### config.mk
export PLATFORM = ihp-sg13g2
export DESIGN_NAME = cx_switch_ooo
export DESIGN_NICKNAME = d
export VERILOG_FILES = /design/src/rtl/cx_switch_pkg.sv /design/src/rtl/cx_order_fifo.sv /design/src/rtl/cx_switch_ooo.sv
export SDC_FILE = /design/constraint.sdc
export NUM_CORES = 1
export LEC_CHECK = 0
export ABC_AREA = 1
export BUFFER_PORTS_ARGS = -buffer_cell sg13g2_buf_4
export CORE_MARGIN = 20
export CORE_UTILIZATION = 45
export CTS_CLUSTER_SIZE = 6
export DETAILED_ROUTE_END_ITERATION = 8
export HOLD_SLACK_MARGIN = 0.15
export PLACE_DENSITY_LB_ADDON = 0.25
export SYNTH_ARGS = -nofsm -noshare
export SYNTH_HDL_FRONTEND = slang
export SYNTH_HIERARCHICAL = 1
export SYNTH_SLANG_ARGS = --single-unit
export TNS_END_PERCENT = 50
### constraint.sdc
create_clock -name clk -period 3.1 [get_ports clk]
set_input_delay 0.465 -clock clk [delete_from_list [all_inputs] [get_ports clk]]
set_output_delay 0.465 -clock clk [all_outputs]
set_load 0.02 [all_outputs]
### src/rtl/cx_switch_pkg.sv
// Shared constants and the order-FIFO entry type for the CX switch.
package cx_switch_pkg;

  localparam int CX_ID_MAX_W = 4;

  localparam logic [3:0] CX_ST_OK     = 4'h0;
  localparam logic [3:0] CX_ST_ERR_ID = 4'h2;

  // One entry per accepted request: which CXU owes the answer, or a
  // locally generated error for an id that no CXU owns.
  typedef struct packed {
    logic                   err;
    logic [CX_ID_MAX_W-1:0] id;
  } cx_order_t;

endpackage

### src/rtl/cx_order_fifo.sv
// Synchronous FIFO that remembers request order; head entry is always visible.
module cx_order_fifo #(
  parameter int WIDTH = 5,
  parameter int DEPTH = 4
) (
  input  logic                   clk,
  input  logic                   rst,
  input  logic                   push,
  input  logic [WIDTH-1:0]       din,
  input  logic                   pop,
  output logic                   full,
  output logic                   empty,
  output logic [$clog2(DEPTH):0] count,
  output logic [WIDTH-1:0]       head
);

  localparam int PTR_W = (DEPTH > 1) ? $clog2(DEPTH) : 1;
  localparam int CNT_W = $clog2(DEPTH) + 1;
  localparam logic [PTR_W-1:0] LAST    = PTR_W'(DEPTH - 1);
  localparam logic [CNT_W-1:0] DEPTH_C = CNT_W'(DEPTH);

  logic [WIDTH-1:0] r_mem [DEPTH];
  logic [PTR_W-1:0] r_wr;
  logic [PTR_W-1:0] r_rd;
  logic [CNT_W-1:0] r_cnt;
  logic             w_do_push;
  logic             w_do_pop;

  assign full      = (r_cnt == DEPTH_C);
  assign empty     = (r_cnt == '0);
  assign count     = r_cnt;
  assign head      = r_mem[r_rd];
  // Full is judged on the registered count, so a same-cycle pop never frees a slot.
  assign w_do_push = push & ~full;
  assign w_do_pop  = pop & ~empty;

  // Pointer and occupancy bookkeeping; pointers wrap at DEPTH.
  always_ff @(posedge clk) begin
    if (rst) begin
      r_wr  <= '0;
      r_rd  <= '0;
      r_cnt <= '0;
    end else begin
      if (w_do_push) r_wr <= (r_wr == LAST) ? '0 : r_wr + PTR_W'(1);
      if (w_do_pop)  r_rd <= (r_rd == LAST) ? '0 : r_rd + PTR_W'(1);
      if (w_do_push && !w_do_pop)      r_cnt <= r_cnt + CNT_W'(1);
      else if (!w_do_push && w_do_pop) r_cnt <= r_cnt - CNT_W'(1);
    end
  end

  // Storage carries no reset; occupancy alone says what is valid.
  always_ff @(posedge clk) begin
    if (w_do_push) r_mem[r_wr] <= din;
  end

endmodule

### src/rtl/cx_switch_ooo.sv
// CX switch: dispatches Ibex requests to NUM_CXU units and returns the
// answers strictly in request order, whatever order the units finish in.
module cx_switch_ooo
  import cx_switch_pkg::*;
#(
  parameter int NUM_CXU = 4,
  parameter int DATA_W  = 32,
  parameter int STATE_W = 2,
  parameter int MAX_OUT = 4,
  localparam int CXU_ID_W = (NUM_CXU > 1) ? $clog2(NUM_CXU) : 1,
  localparam int OUT_W    = $clog2(MAX_OUT) + 1
) (
  input  logic                      clk,
  input  logic                      rst,
  input  logic                      cx_req_valid,
  output logic                      cx_req_ready,
  input  logic [CXU_ID_W-1:0]       cx_cxu_id,
  input  logic [STATE_W-1:0]        cx_state_id,
  input  logic [DATA_W-1:0]         cx_req_data0,
  input  logic [DATA_W-1:0]         cx_req_data1,
  output logic                      cx_resp_valid,
  input  logic                      cx_resp_ready,
  output logic                      cx_resp_state,
  output logic [3:0]                cx_resp_status,
  output logic [DATA_W-1:0]         cx_resp_data,
  output logic [NUM_CXU-1:0]        cxu_req_valid,
  input  logic [NUM_CXU-1:0]        cxu_req_ready,
  output logic [DATA_W-1:0]         cxu_data0_o,
  output logic [DATA_W-1:0]         cxu_data1_o,
  output logic [STATE_W-1:0]        cxu_state_id_o,
  input  logic [NUM_CXU-1:0]        cxu_resp_valid,
  output logic [NUM_CXU-1:0]        cxu_resp_ready,
  input  logic [NUM_CXU*DATA_W-1:0] cxu_resp_data,
  input  logic [NUM_CXU*4-1:0]      cxu_resp_status,
  input  logic [NUM_CXU-1:0]        cxu_resp_state,
  output logic [OUT_W-1:0]          outstanding
);

  localparam logic [CXU_ID_W:0] NUM_CXU_C = (CXU_ID_W + 1)'(NUM_CXU);

  logic              w_id_ok;
  logic              w_sel_req_ready;
  logic              w_push;
  logic              w_pop;
  logic              w_full;
  logic              w_empty;
  logic              w_can_retire;
  logic              w_head_valid;
  logic [DATA_W-1:0] w_head_data;
  logic [3:0]        w_head_status;
  logic              w_head_state;
  logic [OUT_W-1:0]  w_count;
  cx_order_t         w_push_entry;
  cx_order_t         w_head;

  logic              r_resp_valid;
  logic              r_resp_state;
  logic [3:0]        r_resp_status;
  logic [DATA_W-1:0] r_resp_data;

  assign cxu_data0_o    = cx_req_data0;
  assign cxu_data1_o    = cx_req_data1;
  assign cxu_state_id_o = cx_state_id;

  // Zero-latency dispatch decode; bad ids are accepted but reach no CXU.
  always_comb begin
    w_id_ok         = ({1'b0, cx_cxu_id} < NUM_CXU_C);
    w_sel_req_ready = 1'b0;
    cxu_req_valid   = '0;
    for (int k = 0; k < NUM_CXU; k++) begin
      if (cx_cxu_id == CXU_ID_W'(k)) begin
        w_sel_req_ready  = cxu_req_ready[k];
        cxu_req_valid[k] = cx_req_valid & ~w_full & ~rst;
      end
    end
    cx_req_ready     = ~rst & ~w_full & (~w_id_ok | w_sel_req_ready);
    w_push           = cx_req_valid & cx_req_ready;
    w_push_entry.err = ~w_id_ok;
    w_push_entry.id  = CX_ID_MAX_W'(cx_cxu_id);
  end

  cx_order_fifo #(
    .WIDTH ($bits(cx_order_t)),
    .DEPTH (MAX_OUT)
  ) u_order_fifo (
    .clk   (clk),
    .rst   (rst),
    .push  (w_push),
    .din   (w_push_entry),
    .pop   (w_pop),
    .full  (w_full),
    .empty (w_empty),
    .count (w_count),
    .head  (w_head)
  );

  // Retire mux: only the CXU at the head of the order FIFO may be acked.
  always_comb begin
    w_can_retire   = ~rst & ~w_empty & (~r_resp_valid | cx_resp_ready);
    w_head_valid   = 1'b0;
    w_head_data    = '0;
    w_head_status  = CX_ST_ERR_ID;
    w_head_state   = 1'b0;
    cxu_resp_ready = '0;
    if (w_head.err) begin
      w_head_valid = 1'b1;
    end else begin
      for (int k = 0; k < NUM_CXU; k++) begin
        if (w_head.id == CX_ID_MAX_W'(k)) begin
          w_head_valid      = cxu_resp_valid[k];
          w_head_data       = cxu_resp_data[k*DATA_W +: DATA_W];
          w_head_status     = cxu_resp_status[k*4 +: 4];
          w_head_state      = cxu_resp_state[k];
          cxu_resp_ready[k] = w_can_retire & cxu_resp_valid[k];
        end
      end
    end
    w_pop = w_can_retire & w_head_valid;
  end

  // Output register toward Ibex; holds until the core takes it.
  always_ff @(posedge clk) begin
    if (rst) begin
      r_resp_valid  <= 1'b0;
      r_resp_state  <= 1'b0;
      r_resp_status <= CX_ST_OK;
      r_resp_data   <= '0;
    end else if (w_pop) begin
      r_resp_valid  <= 1'b1;
      r_resp_state  <= w_head_state;
      r_resp_status <= w_head_status;
      r_resp_data   <= w_head_data;
    end else if (cx_resp_ready) begin
      r_resp_valid  <= 1'b0;
    end
  end

  assign cx_resp_valid  = r_resp_valid;
  assign cx_resp_state  = r_resp_state;
  assign cx_resp_status = r_resp_status;
  assign cx_resp_data   = r_resp_data;
  assign outstanding    = w_count + OUT_W'(r_resp_valid);

endmodule

==> impl_metrics.yaml, run 1 <==
outcome:
  status: "finished with violations"
  violations: "fanout limit"
timing:
  fin_crit_ns: 2.37
  post-route-period-util_pct: 76.3
  rsz0062_at_grt: "false"
  slew_viol_final: 0
  max_freq_ghz: 0.423
  slew_headroom_pct: 84.7
  finalHoldViolations: 0
  finClkSkew_ns: 0.00359
  drv_fanout: 1
  tightestPinTransition_ns: 0.385
  finalSetupViolCount: 0
  fin_setup_tns_ns: 0
clock_network:
  numCtsBuffers: 17
  clkSinkCount: 67
  clockBufferDepth: 2
  post-cts-setup-buffers: 0
  cts_tree: "done"
  cts_resized: 0
  clk_pin_slew_ns: 0.03
  cts_root_buf: "buf_8"
  htreeDepth: 4
  worstSkewPairLatency_ns: 0.29
  holdBufCountCts: 0
route:
  drt_wl_total_um: 25100
  metal2_length_um: 13100
  drtAntennaViolNets: 0
  drt_first_pass_iters: 4
  route.metal3.wl_um: 11600
  drc_errors: 0
  top_layer: "Metal5"
  vias_per_cell: 5.23
  wl_metal4_um: 376
  post_drt_wl_per_cell_um: 25.8
  drtIter0Drc: 218
  vias: 5086
placed_design:
  place_congestion: 0.647
  hpwlAfterDp_um: 21600
  io_buffer_count: 211
  dp.cells: 942
power_and_ir_drop:
  irDropWorstVdd_mv: 3.25
  p_per_area_nw_per_um2: 253
  p_leak_nw: 490
setup_path:
  crit_path_end_kind: "output port"
  crit_type: "flop to output port"
  worst_setup_path_start_kind: "flop"
  worst-path-max-fanout: 7
  critPathRequiredTime_ns: 2.63
  crit_arrival_ns: 1.90
yosys:
  yosys_most_used_dff: "dfrbpq_1"
  yosys.area_share.simple_pct: 40.9
  netlist_area_um2: 8720
  synth_area_leaders: "dfrbpq_1 (38%), nor2b_1 (16%), nand2_1 (9.3%), nor2_1 (7.1%), buf_1 (6.4%)"
  synthTopCellsByCount: "nor2b_1 (155), nand2_1 (112), nor2_1 (85)"
  synth_most_common_cell: "nor2b_1"
  yosysSeqAreaShare_pct: 37.6
  synthDistinctLibCells: 27
  syn_inst: 717
  synth_comb_area_leader: "simple AND/OR/NAND/NOR gates"
  yosys.area.top_type: "dfrbpq_1"
  yosysTopAreaCellShare_pct: 37.6
  synth_area_per_cell_um2: 12.2
  synth.mux.area_fraction_pct: 0
  ys_ff_latch: 67
  yosysWarnings: 4
  synth-xor-area-share_pct: 0.666
  synth_compound_area_share_pct: 8.76
run:
  maxCapViolations: 0
global_routing:
  grt_pass1_wl_um: 37600
  gr-total-overflow: 0
  grt_start_max_net_pins: 17
  grt_pass1_vias: 5415
  grt_usage_pct: 10.7
  antenna_found_initial: 0
floorplanning:
  die_area_um2: 32100
  tapCellCount: 0
  initial_core_util_pct: 46.2
  core-area_um2: 18900
  chipWidth_um: 179
  ioPinCount: 344
  die_y_um: 179
  rows: 36
min_path:
  hp-start: "u_order_fifo/r_mem[3][2]"
  holdCritPathClass: "flop to flop"
cells_and_area:
  drive_above_1_share_pct: 25.2
  nNetsFinal: 1189
  final_cells: 972
  num_antenna_cells: 0
  fill_cells: 995
  area_growth_pct: 44.4
==> flip-flops by register name (all words and copies together) (netlist names), named ones only <==
name / cells
cx_resp_data: 32
cx_resp_state: 1
cx_resp_status: 4
cx_resp_valid: 1
u_order_fifo/count: 3
u_order_fifo/r_mem: 20
u_order_fifo/r_rd: 2
u_order_fifo/r_wr: 2
==> critical path, cell delays in order (launching register included) <==
cell and delay (ns):
dfrbpq_1 0.21, inv_1 0.10, buf_1 0.14, nand2_1 0.06, a22oi_1 0.10, nor2_2 0.15, nand3_1 0.32, nor2b_1 0.14
nor2b_1 0.22, buf_4 0.17
==> where the power goes <==
group          total, mW  switching [mW]  internal (mW)
Combinational      0.787           0.450          0.338
Clock               1.10           0.320          0.783
Sequential          1.29          0.0304           1.26
Total               3.18           0.800           2.38
==> path summary, 6_finish.rpt <==
kind	end	slack (ns)	cells past startpoint
min reg2reg	u_order_fifo/r_mem[3][2]	0.29	2
max	cxu_resp_ready[0]	0.73	9
min	u_order_fifo/r_mem[3][2]	0.29	2
max reg2reg	cx_resp_data[13]	0.80	15
==> through the flow <==
step / total power [mW] / worst slack (ns) / hold slack, ns / util (%) / instance area, µm²
after floorplan: 1.86 / 1.39 / 0.268 / - / 9210
after global placement: 2.06 / 1.01 / 0.289 / 62.4 / 11800
after detailed placement: 2.08 / 0.855 / 0.284 / 62.4 / 11800
after CTS: 3.19 / 0.799 / 0.292 / 66.7 / 12600
after global routing: 3.33 / 0.563 / 0.311 / 66.7 / 12600
final: 3.18 / 0.733 / 0.294 / 66.7 / 12600
==> placed cells by master, fill, tap and decap left out, drive strengths merged, types with 12 or more instances in the layout <==
cell type,n
nor2b,156
a21oi,55
nor2,88
tiehi,67
buf,277
inv,43
nand2,120
dfrbpq,67
nor3,12
o21ai,22
nand3,49
==> routing by layer <==
metal / track usage (%) / vias to the layer above
Metal2: 25.7 / 2287
Metal5: 0 / -
Metal1: - / 2686
Metal4: 0.157 / 2
Metal3: 17.7 / 111
==> layout make-up <==
class	count	area, µm²	share of cell area (%)
clock inverters	13	70.8	0.562
clock buffers	17	749	5.95
inverters	30	171	1.35
flip-flops and latches	67	3280	26.1
tie cells	70	508	4.03
repair buffers	260	3420	27.2
multi-input cells	515	4390	34.9
==> cell families (layout without fill, tap and decap cells) <==
kind of cell / count (synthesis) / count (layout)
flops: 67 / 67
compound gates: 82 / 82
xor+xnor: 4 / 4
other cells: 3 / 70
simple gates: 429 / 429
buf+inv: 132 / 320
Note: power is estimated with default switching activity, not from simulation.
==> inputs of run 2 (changes only) <==
--- a/config.mk
+++ b/config.mk
@@ -8,7 +8,7 @@
 export ABC_AREA = 1
 export BUFFER_PORTS_ARGS = -buffer_cell sg13g2_buf_4
 export CORE_MARGIN = 20
-export CORE_UTILIZATION = 45
+export CORE_UTILIZATION = 42
 export CTS_CLUSTER_SIZE = 6
 export DETAILED_ROUTE_END_ITERATION = 8
 export HOLD_SLACK_MARGIN = 0.15
==> constraint.sdc (replaced) <==
create_clock -name clk -period 2.01 [get_ports clk]
set_input_delay 0.3015 -clock clk [delete_from_list [all_inputs] [get_ports clk]]
set_output_delay 0.3015 -clock clk [all_outputs]
set_load 0.02 [all_outputs]
==> run 2 against run 1 <==
Compared with the run above: the flow still finishes with violations (fanout limit); critical endpoint unchanged; critical path depth down 1; combinational power up 56%; die area up 5.5%; clock power up 55%; clock skew up 0.0032 ns; via count down 2.9%; critical path type unchanged.
==> impl_metrics.yaml, run 2 (synthesis gave the netlist of run 1 again) <==
route:
  vias: 4940
  drt_first_pass_iters: 4
  drtIter0Drc: 210
  drtAntennaViolNets: 0
  drc_errors: 0
  drt_wl_total_um: 24300
  post_drt_wl_per_cell_um: 24.7
  vias_per_cell: 5.03
power_and_ir_drop:
  p_leak_nw: 547
  p_per_area_nw_per_um2: 388
  total_power_mw: 4.93
  irDropWorstVdd_mv: 15.2
clock_network:
  clkSinkCount: 67
  worstSkewPairLatency_ns: 0.29
  clk_pin_slew_ns: 0.03
  holdBufCountCts: 0
  htreeDepth: 4
  cts_tree: "done"
  clockBufferDepth: 2
  numCtsBuffers: 17
  cts_root_buf: "buf_8"
setup_path:
  slowest_delay_ns: 0.21
  crit_type: "flop to output port"
  cp_cell_sequence: "buf_2 > a21oi_1 > a22oi_1 > nor2_2 > nand3_1 > nor2b_1 > nor2b_1 > buf_4"
  cp_common_cell: "nor2b_1"
  critPathRequiredTime_ns: 1.71
  worst_setup_path_start_kind: "flop"
  worst-path-max-fanout: 7
  cpMaxStageDelayCell: "dfrbpq_1"
  crit_path_end_kind: "output port"
  cp_top_family: "simple AND/OR/NAND/NOR gates"
  path_buf_inv: 2
  crit_arrival_ns: 1.60
floorplanning:
  initial_core_util_pct: 43.4
  tapCellCount: 0
  ioPinCount: 344
  die_area_um2: 33900
  core-area_um2: 20100
  rows: 37
  die_y_um: 184
  chipWidth_um: 184
cells_and_area:
  mostFrequentLayoutCells: "buf_4 (211), nor2b_1 (155), nand2_1 (112)"
  area_growth_pct: 45.5
  design_area_um2: 12700
  nNetsFinal: 1200
  regArea_um2: 3280
  layout_commonest_cell: "buf_4"
  num_antenna_cells: 0
  drive_above_1_share_pct: 25.8
  final_cells: 983
  largest_register_ffs: 32
  multi_input_area_um2: 4390
  fill_cells: 1124
placed_design:
  placed_area_um2: 11800
  place_congestion: 0.608
  hpwlAfterDp_um: 20800
  io_buffer_count: 211
  dp.cells: 946
timing:
  finClkSkew_ns: 0.00675
  hold_ws_ns: 0.243
  post-route-period-util_pct: 94.5
  fin_crit_ns: 1.90
  tightestPinTransition_ns: 0.315
  slew_headroom_pct: 87.4
  finalHoldViolations: 0
  drv_fanout: 1
  max_freq_ghz: 0.527
  finalSetupViolCount: 0
  slew_viol_final: 0
  fin_setup_tns_ns: 0
global_routing:
  gr-total-overflow: 0
  grt_start_max_net_pins: 17
  grt_usage_pct: 9.73
  grt_pass1_vias: 5191
  grt_pass1_wl_um: 36400
  antenna_found_initial: 0
outcome:
  status: "finished with violations"
  violations: "fanout limit"
run:
  maxCapViolations: 0
min_path:
  holdCritPathClass: "input pin to flop"
[run 2: path summary, 6_finish.rpt]
check                                start  slack (ns)  cells past startpoint                  endpoint
hold / removal               cx_resp_ready        0.24                      4             cx_resp_valid
setup reg to reg                      flop        0.13                     17     u_order_fifo/count[2]
setup / recovery                      flop        0.11                      8         cxu_resp_ready[0]
hold reg to reg   u_order_fifo/r_mem[3][1]        0.29                      2  u_order_fifo/r_mem[3][1]
[run 2: worst register-to-register path: stages, from the launching register on]
cell and delay, ns:
dfrbpq_1 0.21, buf_2 0.12, a21oi_1 0.10, a22oi_1 0.10, nor2_2 0.14, nand3_1 0.15
nor2b_1 0.13, nor2_1 0.07, nand2_2 0.07, nand2_2 0.11, inv_1 0.07, nand2_2 0.09
inv_1 0.07, nand2_1 0.07, nand2_2 0.07, inv_1 0.04, a21oi_1 0.07, nor2b_1 0.10
[run 2: report_power, final]
group | internal [mW] | switching (mW)
logic | 0.542 | 0.692
clock network | 1.21 | 0.495
registers | 1.94 | 0.0434
[run 2: stage by stage]
step	util [%]	setup WS [ns]
finish	63.2	0.112
global route	63.2	-0.00865
CTS	62.9	0.0636
detailed placement	58.8	0.103
global placement	58.8	0.196
floorplan	-	0.300
[run 2: repair_timing]
item                       in CTS  in global routing
gates resized for setup         0                  7
setup endpoints to repair       0                 35
setup buffers                   0                  7
[run 2: final cells by class]
type / count / share of cell area, %
sequential: 67 / 25.9
inverter: 30 / 1.37
tie: 70 / 4.00
timing repair buffer: 271 / 27.7
clock inverter: 13 / 0.558
multi-input combinational: 515 / 34.6
clock buffer: 17 / 5.91
[run 2: metal layers]
| layer | vias to the layer above | track usage [%] | routed length (µm) |
|---|---|---|---|
| Metal1 | 2704 | - | - |
| Metal2 | 2158 | 24.0 | 13100 |
| Metal3 | 78 | 15.7 | 10800 |
| Metal4 | 0 | 0.161 | 357 |
| Metal5 | - | 0 | 0 |
==> inputs of run 3 (changes only) <==
--- a/config.mk
+++ b/config.mk
@@ -6,7 +6,7 @@
 export NUM_CORES = 1
 export LEC_CHECK = 0
 export ABC_AREA = 1
-export BUFFER_PORTS_ARGS = -buffer_cell sg13g2_buf_4
+export BUFFER_PORTS_ARGS = -buffer_cell sg13g2_buf_2
 export CORE_MARGIN = 20
 export CORE_UTILIZATION = 42
 export CTS_CLUSTER_SIZE = 6
==> run 3 against run 2 <==
Compared with the run above: the run still ends with fanout limit unresolved; setup slack better by 0.072 ns; power down 2.3%; sequential power is essentially flat; cell area is 9.2% lower; critical path depth up 6; die area stayed put; clock skew is 0.0016 ns lower; flip-flop and latch count is the same; utilization down 5.8 points; global-route usage down 0.41 points.
==> impl_metrics.yaml, run 3 (synthesis gave the netlist of run 1 again) <==
min_path:
  whs_path_depth: 2
  holdCritPathClass: "input pin to flop"
  holdPathEnd: "u_order_fifo/r_rd[0]"
  hp-start: "rst"
power_and_ir_drop:
  p_leak_nw: 592
  p_per_area_nw_per_um2: 418
  irDropWorstVdd_mv: 13.9
timing:
  slew_headroom_pct: 88.9
  finClkSkew_ns: 0.00518
  post-route-period-util_pct: 90.9
  finalSetupViolCount: 0
  slew_viol_final: 0
  max_freq_ghz: 0.548
  fin_crit_ns: 1.83
  finalHoldViolations: 0
  tightestPinTransition_ns: 0.277
  fin_setup_tns_ns: 0
  drv_fanout: 1
  rsz0062_at_grt: "false"
clock_network:
  cts_root_buf: "buf_8"
  cts_tree: "done"
  htreeDepth: 4
  clk_pin_slew_ns: 0.03
  numCtsBuffers: 17
  clkSinkCount: 67
  clockBufferDepth: 2
  worstSkewPairLatency_ns: 0.29
cells_and_area:
  mostFrequentLayoutCells: "buf_2 (212), nor2b_1 (155), nand2_1 (112)"
  fill_cells: 1194
  area_growth_pct: 32.1
  design_area_um2: 11500
  num_antenna_cells: 0
  drive_above_1_share_pct: 25.2
  largest_register_ffs: 32
  nNetsFinal: 1199
  layout_commonest_cell: "buf_2"
route:
  drt_wl_total_um: 23500
  route.metal3.wl_um: 10800
  drt_first_pass_iters: 4
  drc_errors: 0
  wl_metal4_um: 418
  metal2_length_um: 12300
  drtIter0Drc: 183
  vias: 4901
  vias_per_cell: 4.99
  drtAntennaViolNets: 0
  post_drt_wl_per_cell_um: 23.9
floorplanning:
  rows: 37
  tapCellCount: 0
  die_area_um2: 33900
  core-area_um2: 20100
  chipWidth_um: 184
  die_y_um: 184
  initial_core_util_pct: 43.4
  ioPinCount: 344
global_routing:
  grt_pass1_wl_um: 35100
  antenna_found_initial: 0
  grt_start_max_net_pins: 17
  gr-total-overflow: 0
  grt_pass1_vias: 5245
  grt_usage_pct: 9.32
setup_path:
  cp_common_cell: "buf_1"
  worst_setup_path_start_kind: "flop"
  regToRegEndpoint: "cx_resp_data[21]"
  critPathRequiredTime_ns: 2.17
  slowest_delay_ns: 0.23
  crit_path_end_kind: "flop"
  r2r_cells: 14
  cp_top_family: "buffers and inverters"
  r2r_setup_slack_ns: 0.18
  worst-path-max-fanout: 8
  cpMaxStageDelayCell: "dfrbpq_1"
  crit_type: "flop to flop"
  path_buf_inv: 5
  crit_arrival_ns: 1.99
  cp_cell_sequence: "inv_2 > buf_1 > nand2_1 > a22oi_1 > nor2_2 > nand3_1 > buf_1 > buf_1 > buf_1 > nor2b_1 > nor2_1 > nand2_1 > nand3_1 > a21oi_1"
outcome:
  violations: "fanout limit"
  status: "finished with violations"
placed_design:
  placed_area_um2: 10700
  place_congestion: 0.617
  io_buffer_count: 211
  hpwlAfterDp_um: 19900
run:
  maxCapViolations: 0
## run 3: cell count changes in the layout (fill, tap and decap cells not counted), sizes merged
cell,delta
buf,-1
## run 3: timing repair
action,in CTS,in global routing
resized for setup,0,2
setup buffers,0,6
hold endpoints to repair,0,0
hold buffers,0,0
setup endpoints to repair,0,12
## run 3: final cells by class
cell class | instances | area [µm²] | area share, %
Clock buffer | 17 | 749 | 6.50
Clock inverter | 13 | 70.8 | 0.614
Inverter | 30 | 174 | 1.51
Multi-Input combinational cell | 515 | 4390 | 38.1
Sequential cell | 67 | 3280 | 28.5
Tie cell | 70 | 508 | 4.41
Timing Repair Buffer | 270 | 2340 | 20.3
## run 3: report_power, final
group	total (mW)	switching, mW	internal [mW]
sequential	1.99	0.0426	1.94
combinational	1.12	0.672	0.445
clock	1.71	0.501	1.21
total	4.81	1.22	3.60
## run 3: per-layer routing
| layer | global-route usage, % | vias to the layer above | part of all wire (%) |
|---|---|---|---|
| Metal1 | - | 2699 | - |
| Metal2 | 22.1 | 2124 | 52 |
| Metal3 | 15.6 | 78 | 46 |
| Metal4 | 0.348 | 0 | 1.8 |
| Metal5 | 0 | - | 0 |
## run 3: worst max-delay path by stage
stage	cells after the start	to	start
floorplan	17	u_order_fifo/count[1]	flop
global placement	14	cx_resp_data[21]	flop
detailed placement	18	u_order_fifo/count[2]	flop
CTS	14	cx_resp_data[21]	flop
global route	18	u_order_fifo/count[2]	flop
finish	14	cx_resp_data[21]	flop
## run 3: metrics by stage
step	worst slack (ns)	total power, mW	utilization [%]	hold slack [ns]	instances
after floorplan	0.300	2.86	-	0.268	784
after global placement	0.194	3.10	53.1	0.282	946
after detailed placement	0.175	3.10	53.1	0.288	946
after CTS	0.152	4.83	57.2	0.203	976
after global routing	0.0313	5.05	57.4	0.212	982
final	0.184	4.81	57.4	0.215	982
## run 3: worst reg2reg max path: stages, from the launching register on
cell and delay, ns:
dfrbpq_1 0.23, inv_2 0.08, buf_1 0.11, nand2_1 0.05, a22oi_1 0.07, nor2_2 0.14
nand3_1 0.14, buf_1 0.17, buf_1 0.17, buf_1 0.18, nor2b_1 0.09, nor2_1 0.05
nand2_1 0.04, nand3_1 0.10, a21oi_1 0.09
